$ cat config.mk
export PLATFORM = asap7
export DESIGN_NAME = core_column_readout_flat
export DESIGN_NICKNAME = d
export VERILOG_FILES = /design/src/rtl/core_column_readout_pkg.sv /design/src/rtl/core_column_readout_if.sv /design/src/rtl/core_column_readout_fifo.sv /design/src/rtl/core_column_readout.sv /design/src/flat_wrapper.sv
export SDC_FILE = /design/constraint.sdc
export NUM_CORES = 1
export LEC_CHECK = 0
export BUFFER_PORTS_ARGS = -buffer_cell BUFx2_ASAP7_75t_R
export CORE_AREA = 1 1 26.5 26.7
export CORNER = WC
export DETAILED_ROUTE_END_ITERATION = 6
export DIE_AREA = 0 0 27.5 27.7
export SKIP_CTS_REPAIR_TIMING = 1
export SLEW_MARGIN = 10
export SYNTH_ARGS = -nofsm -noshare
export SYNTH_HDL_FRONTEND = slang
export SYNTH_SLANG_ARGS = --single-unit
$ cat constraint.sdc
# times in ps, capacitances in fF
create_clock -name Clk -period 606 [get_ports Clk]
set_clock_uncertainty 5 [all_clocks]
set_input_delay 181.8 -clock Clk [delete_from_list [all_inputs] [get_ports Clk]]
set_output_delay 181.8 -clock Clk [all_outputs]
set_load 3 [all_outputs]
$ cat src/rtl/core_column_readout_pkg.sv
// Shared types and word layout for the column readout block.
package core_column_readout_pkg;

   localparam int unsigned NCORES   = 8;
   localparam int unsigned DATA_W   = 16;
   localparam int unsigned TRIGID_W = 5;
   localparam int unsigned CIDX_W   = $clog2(NCORES);
   localparam int unsigned WORD_W   = 1 + CIDX_W + DATA_W;

   typedef enum logic [2:0] {
      StIdle,
      StHeader,
      StScan,
      StRead,
      StCapt,
      StDone
   } state_e;

   // One output FIFO entry: header flag, source core index, payload.
   typedef struct packed {
      logic              hdr;
      logic [CIDX_W-1:0] cidx;
      logic [DATA_W-1:0] data;
   } out_word_t;

   // Event header: flag set, core index zero, trigger ID zero-extended into the payload.
   function automatic out_word_t make_header(input logic [TRIGID_W-1:0] trigid);
      out_word_t w;
      w.hdr  = 1'b1;
      w.cidx = '0;
      w.data = DATA_W'(trigid);
      return w;
   endfunction

endpackage

$ cat src/rtl/core_column_readout_if.sv
// Signal bundle between the column readout, its cores, requester and data merger.
interface core_column_readout_if;
   import core_column_readout_pkg::*;

   logic                     ReadReq;
   logic [TRIGID_W-1:0]      TrigIdReq;
   logic                     ReadAck;
   logic [7:0]               HitCnt;
   logic [NCORES-1:0]        CoreToken;
   logic [NCORES-1:0]        CoreRead;
   logic [TRIGID_W-1:0]      CoreTrigId;
   logic [NCORES*DATA_W-1:0] CoreData;
   logic [WORD_W-1:0]        OutData;
   logic                     OutValid;
   logic                     OutReady;

   // Environment side: requester, cores and merger.
   modport master (
      output ReadReq, TrigIdReq, CoreToken, CoreData, OutReady,
      input  ReadAck, HitCnt, CoreRead, CoreTrigId, OutData, OutValid
   );

   // Readout block side.
   modport slave (
      input  ReadReq, TrigIdReq, CoreToken, CoreData, OutReady,
      output ReadAck, HitCnt, CoreRead, CoreTrigId, OutData, OutValid
   );

endinterface

$ cat src/rtl/core_column_readout_fifo.sv
// Synchronous first-word-fall-through FIFO with full, empty and free-slot count.
module core_column_readout_fifo #(
   parameter int unsigned WIDTH = 8,
   parameter int unsigned DEPTH = 8
) (
   input  logic                   clk,
   input  logic                   rst_n,
   input  logic                   push,
   input  logic [WIDTH-1:0]       push_data,
   input  logic                   pop,
   output logic [WIDTH-1:0]       pop_data,
   output logic                   full,
   output logic                   empty,
   output logic [$clog2(DEPTH):0] free
);

   localparam int unsigned AW = $clog2(DEPTH);
   localparam logic [AW:0] FullCnt = (AW+1)'(DEPTH);

   logic [WIDTH-1:0] mem_q [DEPTH];
   logic [AW-1:0]    wr_q, rd_q;
   logic [AW:0]      cnt_q;
   logic             do_push, do_pop;

   // A full FIFO still accepts a push when the head leaves in the same cycle.
   assign do_pop  = pop & ~empty;
   assign do_push = push & (~full | do_pop);

   assign full     = (cnt_q == FullCnt);
   assign empty    = (cnt_q == '0);
   assign free     = FullCnt - cnt_q;
   assign pop_data = empty ? '0 : mem_q[rd_q];

   // Storage array, no reset needed since reads are gated by empty.
   always_ff @(posedge clk) begin
      if (do_push) begin
         mem_q[wr_q] <= push_data;
      end
   end

   // Pointers and occupancy.
   always_ff @(posedge clk or negedge rst_n) begin
      if (!rst_n) begin
         wr_q  <= '0;
         rd_q  <= '0;
         cnt_q <= '0;
      end else begin
         if (do_push) wr_q <= wr_q + 1'b1;
         if (do_pop)  rd_q <= rd_q + 1'b1;
         case ({do_push, do_pop})
            2'b10:   cnt_q <= cnt_q + 1'b1;
            2'b01:   cnt_q <= cnt_q - 1'b1;
            default: cnt_q <= cnt_q;
         endcase
      end
   end

endmodule

$ cat src/rtl/core_column_readout.sv
// Drains one column of cores for a trigger ID into an output FIFO behind an event header.
module core_column_readout
   import core_column_readout_pkg::*;
#(
   parameter int unsigned FIFO_DEPTH = 8
) (
   input logic                 Clk,
   input logic                 Reset_b,
   core_column_readout_if.slave bus
);

   localparam int unsigned FREE_W = $clog2(FIFO_DEPTH) + 1;

   state_e              state_q, state_d;
   logic [TRIGID_W-1:0] trig_q;
   logic [CIDX_W-1:0]   cidx_q;
   logic [7:0]          hit_q;

   logic                found;
   logic [CIDX_W-1:0]   enc_idx;
   logic [DATA_W-1:0]   sel_data;
   logic [NCORES-1:0]   read_onehot;

   logic                fifo_push, fifo_pop, fifo_full, fifo_empty;
   logic [FREE_W-1:0]   fifo_free;
   out_word_t           push_word;
   logic [WORD_W-1:0]   head_word;

   // Lowest asserted token wins, so the top core always has priority.
   always_comb begin
      found   = 1'b0;
      enc_idx = '0;
      for (int k = int'(NCORES) - 1; k >= 0; k--) begin
         if (bus.CoreToken[k]) begin
            found   = 1'b1;
            enc_idx = CIDX_W'(k);
         end
      end
   end

   assign sel_data = bus.CoreData[cidx_q*DATA_W +: DATA_W];

   // State register.
   always_ff @(posedge Clk or negedge Reset_b) begin
      if (!Reset_b) begin
         state_q <= StIdle;
      end else begin
         state_q <= state_d;
      end
   end

   // Next-state logic; READ is only entered with a free slot, which CAPT later consumes.
   always_comb begin
      state_d = state_q;
      unique case (state_q)
         StIdle:   if (bus.ReadReq) state_d = StHeader;
         StHeader: if (!fifo_full) state_d = StScan;
         StScan: begin
            if (!found) begin
               state_d = StDone;
            end else if (fifo_free != '0) begin
               state_d = StRead;
            end
         end
         StRead:   state_d = StCapt;
         StCapt:   state_d = StScan;
         StDone:   state_d = StIdle;
         default:  state_d = StIdle;
      endcase
   end

   // FSM outputs: core strobe, FIFO push and acknowledge.
   always_comb begin
      fifo_push   = 1'b0;
      push_word   = '0;
      read_onehot = '0;
      bus.ReadAck = 1'b0;
      unique case (state_q)
         StHeader: begin
            if (!fifo_full) begin
               fifo_push = 1'b1;
               push_word = make_header(trig_q);
            end
         end
         StRead: read_onehot[cidx_q] = 1'b1;
         StCapt: begin
            fifo_push = 1'b1;
            push_word = '{hdr: 1'b0, cidx: cidx_q, data: sel_data};
         end
         StDone:  bus.ReadAck = 1'b1;
         default: ;
      endcase
   end

   // Trigger ID capture, selected core index and saturating hit counter.
   always_ff @(posedge Clk or negedge Reset_b) begin
      if (!Reset_b) begin
         trig_q <= '0;
         cidx_q <= '0;
         hit_q  <= '0;
      end else begin
         if (state_q == StIdle && bus.ReadReq) begin
            trig_q <= bus.TrigIdReq;
            hit_q  <= '0;
         end
         if (state_q == StScan && found && fifo_free != '0) begin
            cidx_q <= enc_idx;
         end
         if (state_q == StCapt && hit_q != 8'hFF) begin
            hit_q <= hit_q + 8'd1;
         end
      end
   end

   assign fifo_pop       = bus.OutReady & ~fifo_empty;
   assign bus.CoreRead   = read_onehot;
   assign bus.CoreTrigId = trig_q;
   assign bus.HitCnt     = hit_q;
   assign bus.OutValid   = ~fifo_empty;
   assign bus.OutData    = head_word;

   core_column_readout_fifo #(
      .WIDTH(WORD_W),
      .DEPTH(FIFO_DEPTH)
   ) u_fifo (
      .clk      (Clk),
      .rst_n    (Reset_b),
      .push     (fifo_push),
      .push_data(push_word),
      .pop      (fifo_pop),
      .pop_data (head_word),
      .full     (fifo_full),
      .empty    (fifo_empty),
      .free     (fifo_free)
   );

endmodule
$ cat src/flat_wrapper.sv
// flat-port wrapper written by rule: the top's interface ports become plain ports
module core_column_readout_flat import core_column_readout_pkg::*;
#(
   parameter int unsigned FIFO_DEPTH = 8
)
  (Clk, Reset_b, bus_ReadReq, bus_TrigIdReq, bus_CoreToken, bus_CoreData, bus_OutReady, bus_ReadAck, bus_HitCnt, bus_CoreRead, bus_CoreTrigId, bus_OutData, bus_OutValid);
  core_column_readout_if bus_i ();
  input logic Clk;
  input logic Reset_b;
  input wire logic [$bits(bus_i.ReadReq)-1:0] bus_ReadReq;
  input wire logic [$bits(bus_i.TrigIdReq)-1:0] bus_TrigIdReq;
  input wire logic [$bits(bus_i.CoreToken)-1:0] bus_CoreToken;
  input wire logic [$bits(bus_i.CoreData)-1:0] bus_CoreData;
  input wire logic [$bits(bus_i.OutReady)-1:0] bus_OutReady;
  output wire logic [$bits(bus_i.ReadAck)-1:0] bus_ReadAck;
  output wire logic [$bits(bus_i.HitCnt)-1:0] bus_HitCnt;
  output wire logic [$bits(bus_i.CoreRead)-1:0] bus_CoreRead;
  output wire logic [$bits(bus_i.CoreTrigId)-1:0] bus_CoreTrigId;
  output wire logic [$bits(bus_i.OutData)-1:0] bus_OutData;
  output wire logic [$bits(bus_i.OutValid)-1:0] bus_OutValid;
  assign bus_i.ReadReq = bus_ReadReq;
  assign bus_i.TrigIdReq = bus_TrigIdReq;
  assign bus_i.CoreToken = bus_CoreToken;
  assign bus_i.CoreData = bus_CoreData;
  assign bus_i.OutReady = bus_OutReady;
  assign bus_ReadAck = bus_i.ReadAck;
  assign bus_HitCnt = bus_i.HitCnt;
  assign bus_CoreRead = bus_i.CoreRead;
  assign bus_CoreTrigId = bus_i.CoreTrigId;
  assign bus_OutData = bus_i.OutData;
  assign bus_OutValid = bus_i.OutValid;
  core_column_readout #(.FIFO_DEPTH(FIFO_DEPTH)) u_core (.Clk(Clk), .Reset_b(Reset_b), .bus(bus_i));
endmodule
$ cat asap7_excerpts/config.mk
# Some lines of asap7/config.mk
# A value set with ?= is a default, which the design's own settings replace.
export DONT_USE_CELLS          = *x1p*_ASAP7* *xp*_ASAP7*
export DONT_USE_CELLS          += SDF* ICG*
export MIN_ROUTING_LAYER       ?= M2
export MIN_CLK_ROUTING_LAYER   ?= M4
export MAX_ROUTING_LAYER       ?= M7
$ cat asap7_excerpts/tech.lef
# Some lines of asap7/lef/asap7_tech_1x_201209.lef
LAYER M2
  TYPE ROUTING ;
  DIRECTION HORIZONTAL ;
  WIDTH 0.018 ;
  PITCH 0.045 0.036 ;
END M2
LAYER M3
  TYPE ROUTING ;
  DIRECTION VERTICAL ;
  PITCH 0.036 ;
  WIDTH 0.018 ;
END M3
LAYER M4
  TYPE ROUTING ;
  DIRECTION HORIZONTAL ;
  PITCH 0.048 ;
  WIDTH 0.024 ;
END M4
LAYER M5
  TYPE ROUTING ;
  DIRECTION VERTICAL ;
  PITCH 0.048 ;
  WIDTH 0.024 ;
END M5
LAYER M6
  TYPE ROUTING ;
  DIRECTION HORIZONTAL ;
  PITCH 0.064 ;
  WIDTH 0.032 ;
END M6
LAYER M7
  TYPE ROUTING ;
  DIRECTION VERTICAL ;
  PITCH 0.064 ;
  WIDTH 0.032 ;
  TYPE ROUTING ;
  DIRECTION VERTICAL ;
END M7
# Some lines of asap7/lef/asap7sc7p5t_28_R_1x_220121a.lef
SITE asap7sc7p5t
  CLASS CORE ;
  SIZE 0.054 BY 0.270 ;
END asap7sc7p5t
$ cat asap7_excerpts/setRC.tcl
# Some lines of asap7/setRC.tcl
# Resistance in kohm and capacitance in fF, per um of wire. Final timing uses extracted values instead.
set_layer_rc -layer M2 -resistance 4.62311E-02 -capacitance 1.84542E-01
set_layer_rc -layer M3 -resistance 3.63251E-02 -capacitance 1.53955E-01
set_layer_rc -layer M4 -resistance 2.03083E-02 -capacitance 1.89434E-01
set_layer_rc -layer M5 -resistance 1.93005E-02 -capacitance 1.71593E-01
set_layer_rc -layer M6 -resistance 1.18619E-02 -capacitance 1.76146E-01
set_layer_rc -layer M7 -resistance 1.25311E-02 -capacitance 1.47030E-01
set_wire_rc -signal -resistance 3.23151E-02 -capacitance 1.73323E-01
set_wire_rc -clock -resistance 5.13971E-02 -capacitance 1.44549E-01
$ cat asap7_excerpts/cells.lib
/* Parts of the Liberty data used for synthesis and timing (excerpt, values as in the source). It
   holds, for a selection of cell families, the type with the most total area after synthesis (run
   1). It also covers part of the worst setup path after layout (run 1). Some of that path's arcs
   have their delay table, with only the index points near the path's slews and loads. Where several
   tables fit an arc's edges, the slowest sets its delay; tables that set no delay on this path are
   left out. Further tables are examples, with their first few index points only. All files have the
   units and conditions of the first. Everything else is left out. */
/* asap7/lib/NLDM/asap7sc7p5t_AO_RVT_SS_nldm_211120.lib.gz */
library (asap7sc7p5t_AO_RVT_SS_nldm_211120) {
  delay_model : table_lookup;
  capacitive_load_unit (1,ff);
  leakage_power_unit : "1pW";
  time_unit : "1ps";
  voltage_unit : "1V";
  input_threshold_pct_fall : 50;
  input_threshold_pct_rise : 50;
  nom_temperature : 100;
  nom_voltage : 0.63;
  output_threshold_pct_fall : 50;
  output_threshold_pct_rise : 50;
  slew_lower_threshold_pct_fall : 10;
  slew_lower_threshold_pct_rise : 10;
  slew_upper_threshold_pct_fall : 90;
  slew_upper_threshold_pct_rise : 90;
  operating_conditions (PVT_0P63V_100C) {
    process : 1;
    temperature : 100;
    voltage : 0.63;
  }
  cell (AO21x1_ASAP7_75t_R) {
    area : 0.08748;
    leakage_power () {
      value : 1595.57;
    }
    pin (Y) {
      direction : output;
      function : "(A1 * A2) + (B)";
      max_capacitance : 46.08;
    }
    pin (A1) {
      direction : input;
      capacitance : 0.514506;
    }
    pin (A2) {
      direction : input;
      capacitance : 0.528252;
    }
    pin (B) {
      direction : input;
      capacitance : 0.529141;
    }
  }
}
/* asap7/lib/NLDM/asap7sc7p5t_INVBUF_RVT_SS_nldm_220122.lib.gz */
library (asap7sc7p5t_INVBUF_RVT_SS_nldm_211120) {
  lu_table_template (delay_template_7x7_x1) {
    variable_1 : input_net_transition;
    variable_2 : total_output_net_capacitance;
  }
  cell (BUFx3_ASAP7_75t_R) {
    area : 0.08748;
    pin (Y) {
      direction : output;
      function : "A";
      max_capacitance : 92.16;
      timing () {
        related_pin : "A";
        timing_sense : positive_unate;
        timing_type : combinational;
        cell_fall (delay_template_7x7_x1) {
          index_1 ("20, 40");
          index_2 ("2.88, 5.76, 11.52");
          values ( \
            "33.4763, 39.1304, 49.1311", \
            "40.4033, 46.0787, 56.0753" \
          );
        }
      }
    }
    pin (A) {
      direction : input;
      capacitance : 0.587707;
    }
  }
}
/* asap7/lib/NLDM/asap7sc7p5t_OA_RVT_SS_nldm_211120.lib.gz */
library (asap7sc7p5t_OA_RVT_SS_nldm_211120) {
  lu_table_template (delay_template_7x7_x1) {
    variable_1 : input_net_transition;
    variable_2 : total_output_net_capacitance;
  }
  cell (OA211x2_ASAP7_75t_R) {
    area : 0.11664;
    leakage_power () {
      value : 2244.72;
    }
    pin (Y) {
      direction : output;
      function : "(A1 * B * C) + (A2 * B * C)";
      max_capacitance : 92.16;
      timing () {
        related_pin : "C";
        timing_sense : positive_unate;
        timing_type : combinational;
        when : "(A1 * A2 * B)";
        cell_fall (delay_template_7x7_x1) {
          index_1 ("5, 10, 20, 40");
          index_2 ("1.44, 2.88, 5.76");
          values ( \
            "55.3076, 61.622, 71.4805", \
            "56.8892, 63.1709, 73.0247", \
            "60.2558, 66.5479, 76.3532", \
            "67.6786, 73.9354, 83.786" \
          );
        }
      }
    }
    pin (A1) {
      direction : input;
      capacitance : 0.452518;
    }
    pin (A2) {
      direction : input;
      capacitance : 0.481403;
    }
    pin (B) {
      direction : input;
      capacitance : 0.364942;
    }
    pin (C) {
      direction : input;
      capacitance : 0.375156;
    }
  }
}
/* asap7/lib/NLDM/asap7sc7p5t_SEQ_RVT_SS_nldm_220123.lib */
library (asap7sc7p5t_SEQ_RVT_SS_nldm_220123) {
  lu_table_template (delay_template_7x7) {
    variable_1 : input_net_transition;
    variable_2 : total_output_net_capacitance;
  }
  power_lut_template (passive_power_template_7x1) {
    variable_1 : input_transition_time;
  }
  cell (DFFASRHQNx1_ASAP7_75t_R) {
    area : 0.37908;
    pin (QN) {
      direction : output;
      function : "IQN";
      max_capacitance : 46.08;
      timing () {
        related_pin : "CLK";
        timing_sense : non_unate;
        timing_type : rising_edge;
        cell_rise (delay_template_7x7) {
          index_1 ("10, 20, 40, 80");
          index_2 ("0.72, 1.44, 2.88");
          values ( \
            "77.2531, 85.3986, 98.8772", \
            "80.9714, 89.1247, 102.605", \
            "87.9139, 96.0466, 109.524", \
            "98.813, 106.946, 120.426" \
          );
        }
      }
    }
    pin (CLK) {
      direction : input;
      capacitance : 0.433982;
    }
    pin (D) {
      direction : input;
      capacitance : 0.527811;
    }
    pin (RESETN) {
      direction : input;
      capacitance : 0.704025;
    }
    pin (SETN) {
      direction : input;
      capacitance : 1.02641;
    }
    ff (IQN,IQNN) {
      clear : "!SETN";
      clocked_on : "CLK";
      next_state : "!D";
      preset : "!RESETN";
    }
  }
  cell (DFFHQNx1_ASAP7_75t_R) {
    area : 0.2916;
    leakage_power () {
      value : 3148.24;
    }
    pin (QN) {
      direction : output;
      function : "IQN";
      max_capacitance : 46.08;
    }
    pin (CLK) {
      direction : input;
      capacitance : 0.446638;
      internal_power () {
        when : "(!D * !QN)";
        fall_power (passive_power_template_7x1) {
          index_1 ("5, 10, 20");
          values ( \
            "0.451302, 0.449199, 0.445102" \
          );
        }
      }
    }
    pin (D) {
      direction : input;
      capacitance : 0.524726;
    }
    ff (IQN,IQNN) {
      clocked_on : "CLK";
      next_state : "!D";
    }
  }
}
/* asap7/lib/NLDM/asap7sc7p5t_SIMPLE_RVT_SS_nldm_211120.lib.gz */
library (asap7sc7p5t_SIMPLE_RVT_SS_nldm_211120) {
  lu_table_template (delay_template_7x7_x1) {
    variable_1 : input_net_transition;
    variable_2 : total_output_net_capacitance;
  }
  cell (AND2x2_ASAP7_75t_R) {
    area : 0.08748;
    leakage_power () {
      value : 2258.46;
    }
    pin (Y) {
      direction : output;
      function : "(A * B)";
      max_capacitance : 92.16;
    }
    pin (A) {
      direction : input;
      capacitance : 0.447496;
    }
    pin (B) {
      direction : input;
      capacitance : 0.490388;
    }
  }
  cell (NAND2x1_ASAP7_75t_R) {
    area : 0.08748;
    leakage_power () {
      value : 1019.9;
    }
    pin (Y) {
      direction : output;
      function : "(!A) + (!B)";
      max_capacitance : 46.08;
      timing () {
        related_pin : "B";
        timing_sense : negative_unate;
        timing_type : combinational;
        cell_fall (delay_template_7x7_x1) {
          index_1 ("20, 40, 80");
          index_2 ("0.72, 1.44, 2.88");
          values ( \
            "13.6523, 17.3212, 23.6727", \
            "17.6222, 22.6604, 30.5918", \
            "22.5577, 29.4689, 40.4363" \
          );
        }
      }
    }
    pin (A) {
      direction : input;
      capacitance : 0.924899;
    }
    pin (B) {
      direction : input;
      capacitance : 0.924444;
    }
  }
  cell (OR3x1_ASAP7_75t_R) {
    area : 0.08748;
    pin (Y) {
      direction : output;
      function : "(A) + (B) + (C)";
      max_capacitance : 46.08;
      timing () {
        related_pin : "B";
        timing_sense : positive_unate;
        timing_type : combinational;
        cell_fall (delay_template_7x7_x1) {
          index_1 ("20, 40, 80");
          index_2 ("0.72, 1.44");
          values ( \
            "45.6194, 51.1394", \
            "49.9718, 55.5064", \
            "57.4705, 63.2275" \
          );
        }
      }
    }
    pin (A) {
      direction : input;
      capacitance : 0.549179;
    }
    pin (B) {
      direction : input;
      capacitance : 0.510903;
    }
    pin (C) {
      direction : input;
      capacitance : 0.511424;
    }
  }
}
-- The excerpt's cells in the synthesized netlist (run 1)
- cells by type (cell ; count ; area (um2)):
    DFFHQNx1 ; 160 ; 46.656
    AO21x1 ; 191 ; 16.709
    DFFASRHQNx1 ; 29 ; 10.993
    OA211x2 ; 83 ; 9.681
    NAND2x1 ; 89 ; 7.786
    AND2x2 ; 84 ; 7.348
    OR3x1 ; 56 ; 4.899
    BUFx3 ; 11 ; 0.962
    types not in the excerpt (32) ; 604 ; 55.783
    total ; 1307 ; 160.817

-- Slew, load and delay along the final worst setup path (run 1)
Extracted parasitics: loads include the wires, and delays are computed at the effective capacitance, not at the whole load.
- path kind: reg2out
- clock arrival at the launching flip-flop: 114.6 ps
- arc by arc (cell ; arc ; edge in and out ; input wire delay (ps) ; input transition (ps) ; fanout ; output load (fF) ; cell delay (ps) ; output arrival (ps)):
    DFFASRHQNx1 ; CLK -> QN ; rise -> rise ; 0.0 ; 20.7 ; 1 ; 1.14 ; 85.9 ; 200.5
    BUFx6f ; A -> Y ; rise -> rise ; 0.0 ; 36.2 ; 14 ; 17.32 ; 47.2 ; 247.7
    BUFx12f ; A -> Y ; rise -> rise ; 0.7 ; 50.1 ; 18 ; 13.45 ; 39.3 ; 287.8
    NAND2x1 ; B -> Y ; rise -> fall ; 3.1 ; 27.2 ; 1 ; 0.55 ; 14.1 ; 304.9
    OA211x2 ; C -> Y ; fall -> fall ; 0.1 ; 15.3 ; 1 ; 0.64 ; 55.2 ; 360.1
    OR3x1 ; B -> Y ; fall -> fall ; 0.0 ; 20.2 ; 1 ; 0.46 ; 43.7 ; 403.9
    OA211x2 ; B -> Y ; fall -> fall ; 0.0 ; 17.0 ; 1 ; 1.23 ; 55.7 ; 459.6
    BUFx3 ; A -> Y ; fall -> fall ; 0.2 ; 23.1 ; 1 ; 3.23 ; 35.1 ; 494.9
- data arrival time: 495.3 ps
- required time: 419.2 ps
- setup slack: -76.1 ps

==> results by group, run 1 <==
CTS
  • Clock tree root driver cell: BUFx8_ASAP7_75t_R
  • Clock transition at the registers of the reported paths: 21 ps
  • Maximum clock insertion buffer count: 2
  • TritonCTS Sinks: 189
  • Number of buffers created by CTS: 17
  • Later-pin clock latency in the skew report: 116 ps
  • Maximum level of the CTS H-tree: 4
  • TritonCTS clock tree: built

Layout
  • Area growth from synthesis to layout: 17.2%
  • Antenna Cells: 0
  • Proportion of layout cells with a drive suffix above 1: 0.384
  • Post-route cell area: 189 sq um
  • Final core utilization: 0.292
  • Number of nets in the layout: 1655

Synthesis
  • Area of the mapped netlist: 161 sq um
  • Sequential-to-total area share from yosys stat: 0.358
  • Number of distinct standard cells referenced by the synthesized netlist: 40
  • Yosys warning total: 1
  • Synth Register Bits: 189
  • Synth Instances: 1307
  • Mean Syn Cell Area: 0.123 sq um

Routing
  • Average wire per cell in the routed design: 2.36 um
  • M4 wire length: 439 um
  • Wire length on M2: 1630 um
  • Highest routing layer actually used: M5
  • Routed vias: 12491
  • Total wire length: 4150 um
  • Remaining antenna violation count after routing: 0
  • Detailed-route vias per instance: 7.11
  • M3 Routed Length: 1990 um
  • Initial DRC count: 350
  • Router iterations before antenna repair: 4
  • Number of DRC violations after detailed routing: 0

Placement
  • Placed inst area: 178 sq um
  • Placement Setup Slack: 20.3 ps
  • DP Wirelength: 2980 um
  • Port Buffers: 187
  • Weighted congestion reported at the end of routability-driven placement: 0.558

Timing
  • WHS: 71.6 ps
  • Max-slew headroom: 0.339
  • Share of the clock period used by the worst path after layout: 1.13
  • Number of pins exceeding their max-slew limit in the final report: 0
  • Final worst setup slack: -76.1 ps
  • Final Critical Period: 682 ps
  • Total setup violations reported at the end of the flow: 20
  • Final Hold Fails: 0
  • Maximum clock frequency: 1470 MHz
  • Actual slew at the worst max-slew pin: 212 ps
  • RSZ-0062 raised after global routing: yes

Die
  • Number of primary I/O pins: 188
  • FP Rows: 94
  • Starting density of the core: 0.249
  • Floorplan Core Area: 646 sq um
  • Horizontal extent of the die: 27.5 um
  • Height of the die: 27.7 um
  • Area enclosed by the die boundary: 762 sq um

Global route
  • Via count of the first global-routing pass: 11419
  • Global-route wire length before repair: 6270 um
  • Total global routing track utilization: 0.0648
  • Pin count of the biggest net entering global routing: 70
  • Overflow after GRT: 0

Critical path
  • Type of origin of the critical path: flop
  • Series of cell instances along the critical path: BUFx6f -> BUFx12f -> NAND2x1 -> OA211x2 -> OR3x1 -> OA211x2 -> BUFx3
  • Standard cell with the maximum stage delay on the critical path: DFFASRHQNx1_ASAP7_75t_R
  • CP dominant cell by count: OA211x2_ASAP7_75t_R
  • Setup crit end kind: output pin
  • Crit path DAT: 495 ps
  • Critical setup path kind: flop to output pin
  • Critical path's largest stage delay: 86 ps
  • Biggest fanout along the worst timing path: 18
  • Endpoint required time on the critical path: 419 ps

Power and ir drop
  • Leakage Power: 2.11 uW
  • Maximum vdd ir drop: 3.59 mV
  • Total power per unit cell area: 11200 nW/um^2

Job
  • Number of maximum-capacitance constraint violations: 0

Status
  • Result of the run: finished, violations left
  • Failing checks: setup timing

Hold path
  • HP Class: flop to flop
state kept, by name, indices dropped and copies added, names as in the netlist:
| register | flops |
|---|---|
| u_core.cidx_q | 3 |
| u_core.bus.HitCnt | 8 |
| u_core.u_fifo.mem_q | 160 |
| u_core.bus.CoreTrigId | 5 |
| u_core.u_fifo.wr_q | 3 |
| u_core.u_fifo.rd_q | 3 |
| u_core.state_q | 3 |
| u_core.u_fifo.cnt_q | 4 |
where the power goes:
| part | total (uW) | switching [uW] | internal (uW) | leakage [uW] |
|---|---|---|---|---|
| clock network | 307 | 117 | 190 | 0.155 |
| registers | 646 | 93.6 | 552 | 0.553 |
| logic | 1160 | 581 | 578 | 1.40 |
placed cells by master, fill, tap and decap left out, types with 15 or more instances in the layout:
master                   Yosys  layout
BUFx3_ASAP7_75t_R           11      16
DFFASRHQNx1_ASAP7_75t_R     29      29
NOR2x1_ASAP7_75t_R          15      15
INVx1_ASAP7_75t_R          139     134
TIEHIx1_ASAP7_75t_R          1      29
OA21x2_ASAP7_75t_R          79      79
BUFx16f_ASAP7_75t_R          0      16
AND2x2_ASAP7_75t_R          84      80
OR3x1_ASAP7_75t_R           56      56
DFFHQNx1_ASAP7_75t_R       160     160
AO22x1_ASAP7_75t_R          37      36
AOI22x1_ASAP7_75t_R         41      41
OA211x2_ASAP7_75t_R         83      83
AND3x1_ASAP7_75t_R          83      78
BUFx2_ASAP7_75t_R           78     228
AO21x1_ASAP7_75t_R         191     191
AOI21x1_ASAP7_75t_R         41      41
NAND2x1_ASAP7_75t_R         89      88
layer usage:
metal | track usage | vias up
M7 | 0 | -
M6 | 0 | 0
M5 | 0.0144 | 0
M4 | 0.0251 | 77
M3 | 0.131 | 701
M2 | 0.145 | 6810
M1 | - | 4903
worst paths after layout:
kind / start / to / slack [ps] / depth (start not counted)
max: u_core.u_fifo.rd_q[0] / bus_OutData[16] / -76 / 7
min: u_core.u_fifo.mem_q[3][1] / u_core.u_fifo.mem_q[3][1] / 72 / 1
max reg2reg: u_core.state_q[1] / u_core.u_fifo.cnt_q[2] / 9 / 11
min reg2reg: u_core.u_fifo.mem_q[3][1] / u_core.u_fifo.mem_q[3][1] / 72 / 1
max in group asynchronous: Reset_b / u_core.u_fifo.rd_q[2] / 436 / 1
min in group asynchronous: Reset_b / u_core.bus.HitCnt[3] / 104 / 1
worst max-delay path: cells and delay by family, from the launching register on:
| kind | cells | cell delay, ps |
|---|---|---|
| AO/OA/AOI/OAI | 2 | 111 |
| buffers and inverters | 3 | 122 |
| flip-flops | 1 | 86 |
| AND/OR/NAND/NOR | 2 | 58 |
cell type report:
class	count	area [sq um]
Multi-Input combinational cell	865	87.8
Fill cell	2912	457
Tap cell	236	6.88
Sequential cell	189	57.6
Tie cell	29	1.27
Inverter	141	6.28
Clock buffer	25	6.79
Clock inverter	5	0.525
Timing Repair Buffer	266	21.4
through the flow:
| stage | power, uW | setup TNS [ps] | cells |
|---|---|---|---|
| after floorplan | 1620 | 0 | 1335 |
| after global placement | 1760 | 0 | 1704 |
| after detailed placement | 1770 | 0 | 1704 |
| after CTS | 2080 | -2556 | 1734 |
| after global routing | 2200 | -1796 | 1756 |
| final | 2110 | -1404 | 1756 |
Yosys cell counts:
library cell	count	share of area
INVx2_ASAP7_75t_R	2	0.00073
BUFx3_ASAP7_75t_R	11	0.0060
INVx1_ASAP7_75t_R	139	0.038
AO211x2_ASAP7_75t_R	1	0.0015
BUFx2_ASAP7_75t_R	78	0.035
AO21x2_ASAP7_75t_R	3	0.0019
AND3x1_ASAP7_75t_R	83	0.045
OR4x1_ASAP7_75t_R	5	0.0032
OR4x2_ASAP7_75t_R	2	0.0015
BUFx4f_ASAP7_75t_R	11	0.0080
OR2x2_ASAP7_75t_R	2	0.0011
OAI21x1_ASAP7_75t_R	12	0.0087
AND4x1_ASAP7_75t_R	15	0.0095
TIEHIx1_ASAP7_75t_R	1	0.00027
XNOR2x2_ASAP7_75t_R	6	0.0060
AND2x2_ASAP7_75t_R	84	0.046
NAND3x1_ASAP7_75t_R	2	0.0020
DFFHQNx1_ASAP7_75t_R	160	0.29
OA211x2_ASAP7_75t_R	83	0.060
OR3x1_ASAP7_75t_R	56	0.030
AND3x4_ASAP7_75t_R	2	0.0025
NOR2x2_ASAP7_75t_R	1	0.00091
BUFx6f_ASAP7_75t_R	9	0.0082
AO22x2_ASAP7_75t_R	1	0.00091
OR5x1_ASAP7_75t_R	1	0.00073
AO22x1_ASAP7_75t_R	37	0.030
OA21x2_ASAP7_75t_R	79	0.050
AOI211x1_ASAP7_75t_R	1	0.0011
NOR2x1_ASAP7_75t_R	15	0.0082
DFFASRHQNx1_ASAP7_75t_R	29	0.068
FAx1_ASAP7_75t_R	1	0.0013
AOI22x1_ASAP7_75t_R	41	0.037
NAND2x1_ASAP7_75t_R	89	0.048
BUFx12f_ASAP7_75t_R	2	0.0033
AO21x1_ASAP7_75t_R	191	0.10
AOI21x1_ASAP7_75t_R	41	0.030
XOR2x2_ASAP7_75t_R	1	0.0010
AOI221x1_ASAP7_75t_R	1	0.0013
AO32x1_ASAP7_75t_R	2	0.0015
NAND2x2_ASAP7_75t_R	7	0.0063
kinds of logic (layout without fill, tap and decap cells):
group,count (synthesis),after routing,synth area share
AO/OA/AOI/OAI,493,493,0.328
AND/OR/NAND/NOR,364,364,0.206
buffers and inverters,252,437,0.0993
flip-flops,189,189,0.358
XOR/XNOR,7,7,0.00698
adder cells (fa/ha/maj),1,1,0.00127
other,1,29,0.000272
No activity file was read; power rests on OpenSTA's default activity.
==> inputs of run 2 (changes only) <==
--- a/config.mk
+++ b/config.mk
@@ -6,10 +6,13 @@
 export NUM_CORES = 1
 export LEC_CHECK = 0
 export BUFFER_PORTS_ARGS = -buffer_cell BUFx2_ASAP7_75t_R
+export CELL_PAD_IN_SITES_DETAIL_PLACEMENT = 1
+export CELL_PAD_IN_SITES_GLOBAL_PLACEMENT = 2
 export CORE_AREA = 1 1 26.5 26.7
 export CORNER = WC
 export DETAILED_ROUTE_END_ITERATION = 6
 export DIE_AREA = 0 0 27.5 27.7
+export PLACE_DENSITY_LB_ADDON = 0.1
 export SKIP_CTS_REPAIR_TIMING = 1
 export SLEW_MARGIN = 10
 export SYNTH_ARGS = -nofsm -noshare
==> run 2 against run 1 <==
Effect of this change:
- the run still ends with setup timing unresolved
- die area unchanged
- hold slack better by 0.23 ps
- sequential share of layout area fell by 0.58 points
- via count up 2.2%
- critical path depth is the same
- global-route usage is 1.5 points higher
- register-to-register slack improved by 12 ps
- largest cell class unchanged
- largest power group unchanged
==> results by group, run 2 (synthesized netlist as in run 1, its figures left out) <==
Layout
  • Number of nets in the layout: 1665 (was 1655)
  • Max reg flops: 160 (unchanged)
  • Final Instance Count excl. Fillers: 1767 (was 1756)
  • Commonest non-fill, non-tap cells in the layout: BUFx2_ASAP7_75t_R, AO21x1_ASAP7_75t_R, DFFHQNx1_ASAP7_75t_R (unchanged)
  • Largest reg by FF count: u_core.u_fifo.mem_q (unchanged)
  • Post-route cell area: 192 sq um (was 189 sq um)
  • Final core utilization: 0.298 (was 0.292)
  • Proportion of layout cells with a drive suffix above 1: 0.387 (was 0.384)
  • Antenna Cells: 0 (unchanged)
  • Area growth from synthesis to layout: 19.5% (was 17.2%)
  • Commonest non-fill, non-tap cell in the layout: BUFx2_ASAP7_75t_R (unchanged)

Timing
  • Number of pins exceeding their max-slew limit in the final report: 0 (unchanged)
  • Final Critical Period: 697 ps (was 682 ps)
  • Final Hold Fails: 0 (unchanged)
  • Actual slew at the worst max-slew pin: 223 ps (was 212 ps)
  • Maximum clock frequency: 1440 MHz (was 1470 MHz)
  • Setup TNS: -1663 ps (was -1404 ps)
  • Share of the clock period used by the worst path after layout: 1.15 (was 1.13)
  • Total setup violations reported at the end of the flow: 20 (unchanged)
  • Max-slew headroom: 0.304 (was 0.339)
  • RSZ-0062 raised after global routing: yes (unchanged)
  • Final worst setup slack: -90.8 ps (was -76.1 ps)

CTS
  • TritonCTS clock tree: built (unchanged)
  • Maximum clock insertion buffer count: 2 (unchanged)
  • Number of buffers created by CTS: 17 (unchanged)
  • Clock transition at the registers of the reported paths: 21 ps (about the same)
  • Clock tree root driver cell: BUFx8_ASAP7_75t_R (unchanged)
  • Later-pin clock latency in the skew report: 122 ps (was 116 ps)
  • TritonCTS Sinks: 189 (unchanged)
  • Maximum level of the CTS H-tree: 4 (unchanged)

Global route
  • GRT M4 Usage: 0.0374 (was 0.0251)
  • Pin count of the biggest net entering global routing: 70 (unchanged)
  • M3 layer usage reported by global route: 0.151 (was 0.131)
  • Overflow after GRT: 0 (unchanged)
  • Total global routing track utilization: 0.0802 (was 0.0648)
  • Via count of the first global-routing pass: 11802 (was 11419)
  • Top Usage Layer GRT: M2 (unchanged)
  • Global-route wire length before repair: 7370 um (was 6270 um)
  • M2 Use GR: 0.188 (was 0.145)

Die
  • Area enclosed by the die boundary: 762 sq um (unchanged)
  • Horizontal extent of the die: 27.5 um (unchanged)
  • FP Rows: 94 (unchanged)
  • Height of the die: 27.7 um (unchanged)
  • Starting density of the core: 0.249 (unchanged)
  • Number of primary I/O pins: 188 (unchanged)
  • Floorplan Core Area: 646 sq um (unchanged)

Critical path
  • Endpoint required time on the critical path: 419 ps (about the same)
  • Reg-to-reg setup timing slack: 21 ps (was 9 ps)
  • Type of origin of the critical path: flop (unchanged)
  • CP delay by family, top: buffers and inverters (unchanged)
  • Crit path DAT: 510 ps (was 495 ps)
  • Critical path's largest stage delay: 100 ps (was 86 ps)
  • Beginning of the worst register-to-register path: u_core.u_fifo.cnt_q[2] (was u_core.state_q[1])
  • Standard cell with the maximum stage delay on the critical path: DFFASRHQNx1_ASAP7_75t_R (unchanged)
  • Critical setup path kind: flop to output pin (unchanged)
  • End of the worst register-to-register path: u_core.u_fifo.cnt_q[2] (unchanged)
  • Series of cell instances along the critical path: BUFx6f -> BUFx6f -> NAND2x1 -> OA211x2 -> OR3x1 -> AND3x1 -> BUFx2 (was BUFx6f -> BUFx12f -> NAND2x1 -> OA211x2 -> OR3x1 -> OA211x2 -> BUFx3)
  • Biggest fanout along the worst timing path: 12 (was 18)
  • Crit path from: u_core.u_fifo.rd_q[0] (unchanged)
  • Worst Reg-to-Reg Cells: 12 (was 11)
  • Setup crit end kind: output pin (unchanged)
  • CP dominant cell by count: BUFx6f_ASAP7_75t_R (was OA211x2_ASAP7_75t_R)
  • Crit path buf inv count: 3 (unchanged)

Power and ir drop
  • Fraction of power consumed by the clock network: 0.152 (was 0.145)
  • Proportion of power drawn by flip-flops and latches: 0.292 (was 0.306)
  • Combinational share of power: 0.556 (was 0.549)
  • Power spent charging and discharging nets: 831 uW (was 792 uW)
  • Total power per unit cell area: 11500 nW/um^2 (was 11200 nW/um^2)
  • Maximum vdd ir drop: 2.91 mV (was 3.59 mV)
  • Int Power: 1370 uW (was 1320 uW)
  • Switching fraction of total power: 0.376 (was 0.375)
  • Leakage Power: 2.19 uW (was 2.11 uW)
  • Total chip power: 2210 uW (was 2110 uW)

Routing
  • Detailed-route vias per instance: 7.23 (was 7.11)
  • Number of DRC violations after detailed routing: 0 (unchanged)
  • Remaining antenna violation count after routing: 0 (unchanged)
  • M3 Routed Length: 2370 um (was 1990 um)
  • Router iterations before antenna repair: 4 (unchanged)
  • Average wire per cell in the routed design: 2.94 um (was 2.36 um)
  • Initial DRC count: 227 (was 350)
  • Wire length on M2: 2300 um (was 1630 um)
  • M4 wire length: 424 um (was 439 um)
  • Routed vias: 12770 (was 12491)
  • Total wire length: 5200 um (was 4150 um)

Hold path
  • Worst Hold End: u_core.u_fifo.mem_q[5][0] (was u_core.u_fifo.mem_q[3][1])
  • Cell count of the worst hold path: 1 (unchanged)
  • Hold Path Origin: u_core.u_fifo.mem_q[5][0] (was u_core.u_fifo.mem_q[3][1])
  • HP Class: flop to flop (unchanged)

Status
  • Failing checks: setup timing (unchanged)
  • Result of the run: finished, violations left (unchanged)

Placement
  • Weighted congestion reported at the end of routability-driven placement: 0.551 (was 0.558)
  • Port Buffers: 187 (unchanged)
  • Placed inst area: 179 sq um (was 178 sq um)
  • Placed cell count: 1709 (was 1704)
  • DP Wirelength: 3580 um (was 2980 um)

Job
  • Number of maximum-capacitance constraint violations: 0 (unchanged)
-- run 2: cell count changes in the layout (fill, tap and decap cells not counted), sizes merged --
cell	previous run	this run
CKINVDC	0	1
BUF	291	299
INV	146	148
-- run 2: routing by layer --
| layer | part of all wire | vias to the layer above |
|---|---|---|
| M5 | 0.019 | 0 |
| M4 | 0.082 | 91 |
| M3 | 0.46 | 529 |
| M6 | 0 | 0 |
| M1 | - | 4924 |
| M2 | 0.44 | 7226 |
| M7 | 0 | - |
-- run 2: worst max-delay path by stage --
stage	end	slack (ps)	depth (start not counted)
final	bus_OutData[4]	-91	7
after global routing	bus_OutData[2]	-109	8
after CTS	bus_OutData[18]	-113	6
after detailed placement	bus_OutData[18]	19	6
after global placement	u_core.u_fifo.cnt_q[2]	20	10
after floorplan	bus_OutData[18]	38	7
-- run 2: final cells by class --
type,instances,area (sq um)
repair buffers,276,24.3
inverters,141,6.30
flip-flops and latches,189,57.6
fillers,3562,453
multi-input cells,865,87.7
tie cells,29,1.27
well taps,236,6.88
clock inverters,8,0.962
clock buffers,23,7.14
-- run 2: per-stage QoR --
step                      worst slack (ps)  hold WS, ps
after CTS                             -113         72.7
after floorplan                       38.0         69.8
after global placement                19.8         72.4
after detailed placement              18.6         72.4
after global routing                  -109         75.1
final                                -90.8         71.8
-- run 2: worst register-to-register path: stages, from the launching register on --
cell                     delay (ps)
DFFASRHQNx1_ASAP7_75t_R         101
BUFx2_ASAP7_75t_R                43
BUFx2_ASAP7_75t_R                30
AND3x4_ASAP7_75t_R               46
NAND2x2_ASAP7_75t_R              20
AO21x1_ASAP7_75t_R               45
NOR2x1_ASAP7_75t_R               30
FAx1_ASAP7_75t_R                 35
INVx1_ASAP7_75t_R                28
OR3x1_ASAP7_75t_R                49
AO211x2_ASAP7_75t_R              36
AO22x1_ASAP7_75t_R               42
XOR2x2_ASAP7_75t_R               50
-- run 2: power groups by stage --
| stage | combinational [uW] | clock, uW | sequential (uW) |
|---|---|---|---|
| 2_1_floorplan | 973 | 0 | 645 |
| 3_3_place_gp | 1150 | 0 | 657 |
| 3_5_place_dp | 1150 | 0 | 657 |
| 4_1_cts | 1150 | 340 | 648 |
| 5_1_grt | 1300 | 350 | 654 |
| 6_report | 1230 | 335 | 645 |
==> inputs of run 3 (changes only) <==
--- a/config.mk
+++ b/config.mk
@@ -5,13 +5,14 @@
 export SDC_FILE = /design/constraint.sdc
 export NUM_CORES = 1
 export LEC_CHECK = 0
+export ABC_AREA = 1
 export BUFFER_PORTS_ARGS = -buffer_cell BUFx2_ASAP7_75t_R
 export CELL_PAD_IN_SITES_DETAIL_PLACEMENT = 1
 export CELL_PAD_IN_SITES_GLOBAL_PLACEMENT = 2
-export CORE_AREA = 1 1 26.5 26.7
+export CORE_AREA = 1 1 27.3 27.5
 export CORNER = WC
 export DETAILED_ROUTE_END_ITERATION = 6
-export DIE_AREA = 0 0 27.5 27.7
+export DIE_AREA = 0 0 28.3 28.5
 export PLACE_DENSITY_LB_ADDON = 0.1
 export SKIP_CTS_REPAIR_TIMING = 1
 export SLEW_MARGIN = 10
==> run 3 against run 2 <==
Effect of this change:
- the run still ends with setup timing unresolved
- worst setup slack better by 12 ps
- register-to-register slack better by 3 ps
- combinational power is 5% lower
- fmax is 1.8% higher
- via count is 1.2% higher
- sequential power is 16% lower
- sequential cell count stayed put
- sequential share of layout area is 1.8 points lower
- power is 7.3% lower
- utilization hardly changed
- clock power hardly changed
- critical path type unchanged
==> results by group, run 3 <==
Critical path
  • Crit path DAT: 498 ps (was 510 ps)
  • Biggest fanout along the worst timing path: 27 (was 12)
  • Crit path buf inv count: 2 (was 3)
  • Setup crit end kind: output pin (unchanged)
  • Critical path's largest stage delay: 112 ps (was 100 ps)
  • Series of cell instances along the critical path: BUFx3 -> AO21x1 -> AO21x1 -> OA211x2 -> NOR2x1 -> BUFx2 (was BUFx6f -> BUFx6f -> NAND2x1 -> OA211x2 -> OR3x1 -> AND3x1 -> BUFx2)
  • Type of origin of the critical path: flop (unchanged)
  • Standard cell with the maximum stage delay on the critical path: DFFASRHQNx1_ASAP7_75t_R (unchanged)
  • Critical setup path kind: flop to output pin (unchanged)
  • CP dominant cell by count: AO21x1_ASAP7_75t_R (was BUFx6f_ASAP7_75t_R)
  • Endpoint required time on the critical path: 419 ps (about the same)
  • CP delay by family, top: compound AO/OA/AOI/OAI gates (was buffers and inverters)

Timing
  • Final Hold Fails: 0 (unchanged)
  • Share of the clock period used by the worst path after layout: 1.13 (was 1.15)
  • Setup TNS: -1383 ps (was -1663 ps)
  • Final Critical Period: 684 ps (was 697 ps)
  • Number of pins exceeding their max-slew limit in the final report: 0 (unchanged)
  • Max-slew headroom: 0.183 (was 0.304)
  • Actual slew at the worst max-slew pin: 261 ps (was 223 ps)
  • Final worst setup slack: -78.3 ps (was -90.8 ps)
  • Maximum clock frequency: 1460 MHz (was 1440 MHz)
  • WHS: 79.0 ps (was 71.8 ps)
  • RSZ-0062 raised after global routing: yes (unchanged)
  • Total setup violations reported at the end of the flow: 20 (unchanged)

Job
  • Number of maximum-capacitance constraint violations: 0 (unchanged)

Synthesis
  • Cell types with the highest counts after synthesis: OAI21x1_ASAP7_75t_R, INVx1_ASAP7_75t_R, DFFHQNx1_ASAP7_75t_R, NAND2x1_ASAP7_75t_R, NOR2x1_ASAP7_75t_R (was AO21x1_ASAP7_75t_R, DFFHQNx1_ASAP7_75t_R, INVx1_ASAP7_75t_R, NAND2x1_ASAP7_75t_R, AND2x2_ASAP7_75t_R)
  • Async set or reset register ratio after synthesis: 0.153 (unchanged)
  • Yosys warning total: 1 (unchanged)
  • Number of distinct standard cells referenced by the synthesized netlist: 35 (was 40)
  • Mean Syn Cell Area: 0.122 sq um (was 0.123 sq um)
  • Share of the synthesized area in the top cell type: 0.273 (was 0.290)
  • Synth Instances: 1395 (was 1307)
  • Synth Register Bits: 189 (unchanged)
  • Cell types with the largest area share after synthesis: DFFHQNx1_ASAP7_75t_R, OAI21x1_ASAP7_75t_R, DFFASRHQNx1_ASAP7_75t_R (was DFFHQNx1_ASAP7_75t_R, AO21x1_ASAP7_75t_R, DFFASRHQNx1_ASAP7_75t_R)
  • Area of the mapped netlist: 171 sq um (was 161 sq um)
  • Post-synth top flop: DFFHQNx1_ASAP7_75t_R (unchanged)
  • Library cell with the highest instance count after synthesis: OAI21x1_ASAP7_75t_R (was AO21x1_ASAP7_75t_R)
  • Dominant cell type by area after synthesis: DFFHQNx1_ASAP7_75t_R (unchanged)
  • Sequential-to-total area share from yosys stat: 0.337 (was 0.358)

Routing
  • Remaining antenna violation count after routing: 0 (unchanged)
  • Router iterations before antenna repair: 4 (unchanged)
  • Total wire length: 5310 um (was 5200 um)
  • Average wire per cell in the routed design: 2.83 um (was 2.94 um)
  • Routed vias: 12923 (was 12770)
  • Detailed-route vias per instance: 6.88 (was 7.23)
  • Number of DRC violations after detailed routing: 0 (unchanged)
  • Initial DRC count: 150 (was 227)

Global route
  • Global-route wire length before repair: 7590 um (was 7370 um)
  • Via count of the first global-routing pass: 12088 (was 11802)
  • Overflow after GRT: 0 (unchanged)
  • Total global routing track utilization: 0.0787 (was 0.0802)
  • Pin count of the biggest net entering global routing: 69 (was 70)

Power and ir drop
  • Total power per unit cell area: 10000 nW/um^2 (was 11500 nW/um^2)
  • Leakage Power: 2.39 uW (was 2.19 uW)
  • Maximum vdd ir drop: 3.32 mV (was 2.91 mV)

Layout
  • Area used by multi-input combinational logic: 97.2 sq um (was 87.7 sq um)
  • Post-route cell area: 205 sq um (was 192 sq um)
  • Commonest non-fill, non-tap cells in the layout: OAI21x1_ASAP7_75t_R, BUFx2_ASAP7_75t_R, INVx1_ASAP7_75t_R (was BUFx2_ASAP7_75t_R, AO21x1_ASAP7_75t_R, DFFHQNx1_ASAP7_75t_R)
  • FF+latch area: 57.6 sq um (unchanged)
  • Proportion of layout cells with a drive suffix above 1: 0.291 (was 0.387)
  • Commonest non-fill, non-tap cell in the layout: OAI21x1_ASAP7_75t_R (was BUFx2_ASAP7_75t_R)
  • Antenna Cells: 0 (unchanged)
  • Largest reg by FF count: u_core.u_fifo.mem_q (unchanged)
  • Area growth from synthesis to layout: 19.8% (was 19.5%)
  • Count of fill cells added during filler insertion: 3799 (was 3562)
  • Max reg flops: 160 (unchanged)
  • Number of nets in the layout: 1769 (was 1665)
  • Final core utilization: 0.298 (about the same)

CTS
  • TritonCTS Sinks: 189 (unchanged)
  • TritonCTS clock tree: built (unchanged)
  • Later-pin clock latency in the skew report: 119 ps (was 122 ps)
  • Maximum clock insertion buffer count: 2 (unchanged)
  • Clock tree root driver cell: BUFx8_ASAP7_75t_R (unchanged)
  • Clock transition at the registers of the reported paths: 22 ps (was 21 ps)
  • Maximum level of the CTS H-tree: 4 (unchanged)
  • Number of buffers created by CTS: 17 (unchanged)

Status
  • Result of the run: finished, violations left (unchanged)
  • Failing checks: setup timing (unchanged)

Placement
  • DP Wirelength: 3820 um (was 3580 um)
  • Port Buffers: 187 (unchanged)
  • Weighted congestion reported at the end of routability-driven placement: 0.543 (was 0.551)
  • Placed inst area: 192 sq um (was 179 sq um)

Die
  • FP Rows: 97 (was 94)
  • Area enclosed by the die boundary: 807 sq um (was 762 sq um)
  • Floorplan Core Area: 687 sq um (was 646 sq um)
  • Height of the die: 28.5 um (was 27.7 um)
  • Horizontal extent of the die: 28.3 um (was 27.5 um)
  • Number of primary I/O pins: 188 (unchanged)
  • Starting density of the core: 0.249 (about the same)

Hold path
  • HP Class: flop to flop (unchanged)
[run 3: cell types whose count changed in the layout (fill, tap and decap cells not counted), sizes merged, moves of 11 or more]
| cell | change |
|---|---|
| AO221 | +13 |
| NAND2 | +26 |
| OA21 | -11 |
| NOR2 | +96 |
| OA211 | -78 |
| AOI22 | -36 |
| AO22 | -38 |
| AO21 | -137 |
| OAI21 | +302 |
| AND2 | -34 |
| INV | +44 |
| AOI21 | +22 |
| AND3 | -70 |
[run 3: metrics by stage]
step / cells / worst slack, ps / total power, uW
after floorplan: 1423 / 4.17 / 1460
after global placement: 1826 / 28.9 / 1680
after detailed placement: 1826 / 25.6 / 1680
after CTS: 1857 / -106 / 2010
after global routing: 1878 / -104 / 2140
final: 1878 / -78.3 / 2050
[run 3: power by group]
| group | total [uW] | leakage [uW] | internal (uW) | switching, uW |
|---|---|---|---|---|
| Sequential | 545 | 0.504 | 493 | 51.5 |
| Clock | 335 | 0.168 | 202 | 133 |
| Combinational | 1170 | 1.72 | 459 | 708 |
[run 3: final timing paths]
kind | from | end | slack, ps | cells after the start
max in group asynchronous | Reset_b | u_core.u_fifo.rd_q[2] | 432 | 1
hold reg to reg | u_core.bus.HitCnt[3] | u_core.bus.HitCnt[3] | 79 | 1
min in group asynchronous | Reset_b | u_core.bus.HitCnt[6] | 96 | 1
setup reg to reg | u_core.u_fifo.cnt_q[1] | u_core.u_fifo.mem_q[3][6] | 24 | 11
setup / recovery | u_core.u_fifo.rd_q[0] | bus_OutData[14] | -78 | 6
hold / removal | u_core.bus.HitCnt[3] | u_core.bus.HitCnt[3] | 79 | 1
[run 3: cell type report]
cell class / instances / share of cell area
tap: 243 / 0.0346
clock inverter: 8 / 0.00948
timing repair buffer: 279 / 0.116
inverter: 188 / 0.0422
tie: 29 / 0.00620
sequential: 189 / 0.282
multi-input combinational: 918 / 0.475
timing repair inverter: 1 / 0.000285
clock buffer: 23 / 0.0341
[run 3: kinds of logic (layout without fill, tap and decap cells)]
| logic type | count (synthesis) | in the layout | share of synthesized area |
|---|---|---|---|
| flip-flops | 189 | 189 | 0.337 |
| buffers and inverters | 287 | 499 | 0.0960 |
| AND/OR/NAND/NOR | 376 | 376 | 0.203 |
| adder cells (fa/ha/maj) | 1 | 1 | 0.00119 |
| AO/OA/AOI/OAI | 531 | 531 | 0.353 |
| other | 1 | 29 | 0.000256 |
| XOR/XNOR | 10 | 10 | 0.00939 |
[run 3: worst register-to-register path, stage delays in order (launching register included)]
cell and delay, ps:
DFFASRHQNx1_ASAP7_75t_R 98, BUFx2_ASAP7_75t_R 40, BUFx2_ASAP7_75t_R 33, NAND2x1_ASAP7_75t_R 35, NOR2x2_ASAP7_75t_R 47, NAND2x2_ASAP7_75t_R 40
INVx3_ASAP7_75t_R 22, NOR2x2_ASAP7_75t_R 51, NAND2x2_ASAP7_75t_R 72, BUFx6f_ASAP7_75t_R 56, AND2x2_ASAP7_75t_R 36, AOI21x1_ASAP7_75t_R 17
[run 3: per-layer routing]
layer / track usage / vias up / wire (um)
M1: - / 5010 / -
M4: 0.0321 / 86 / 399
M6: 0 / 0 / 0
M3: 0.146 / 473 / 2420
M2: 0.190 / 7354 / 2390
M5: 0.0180 / 0 / 106
M7: 0 / - / 0
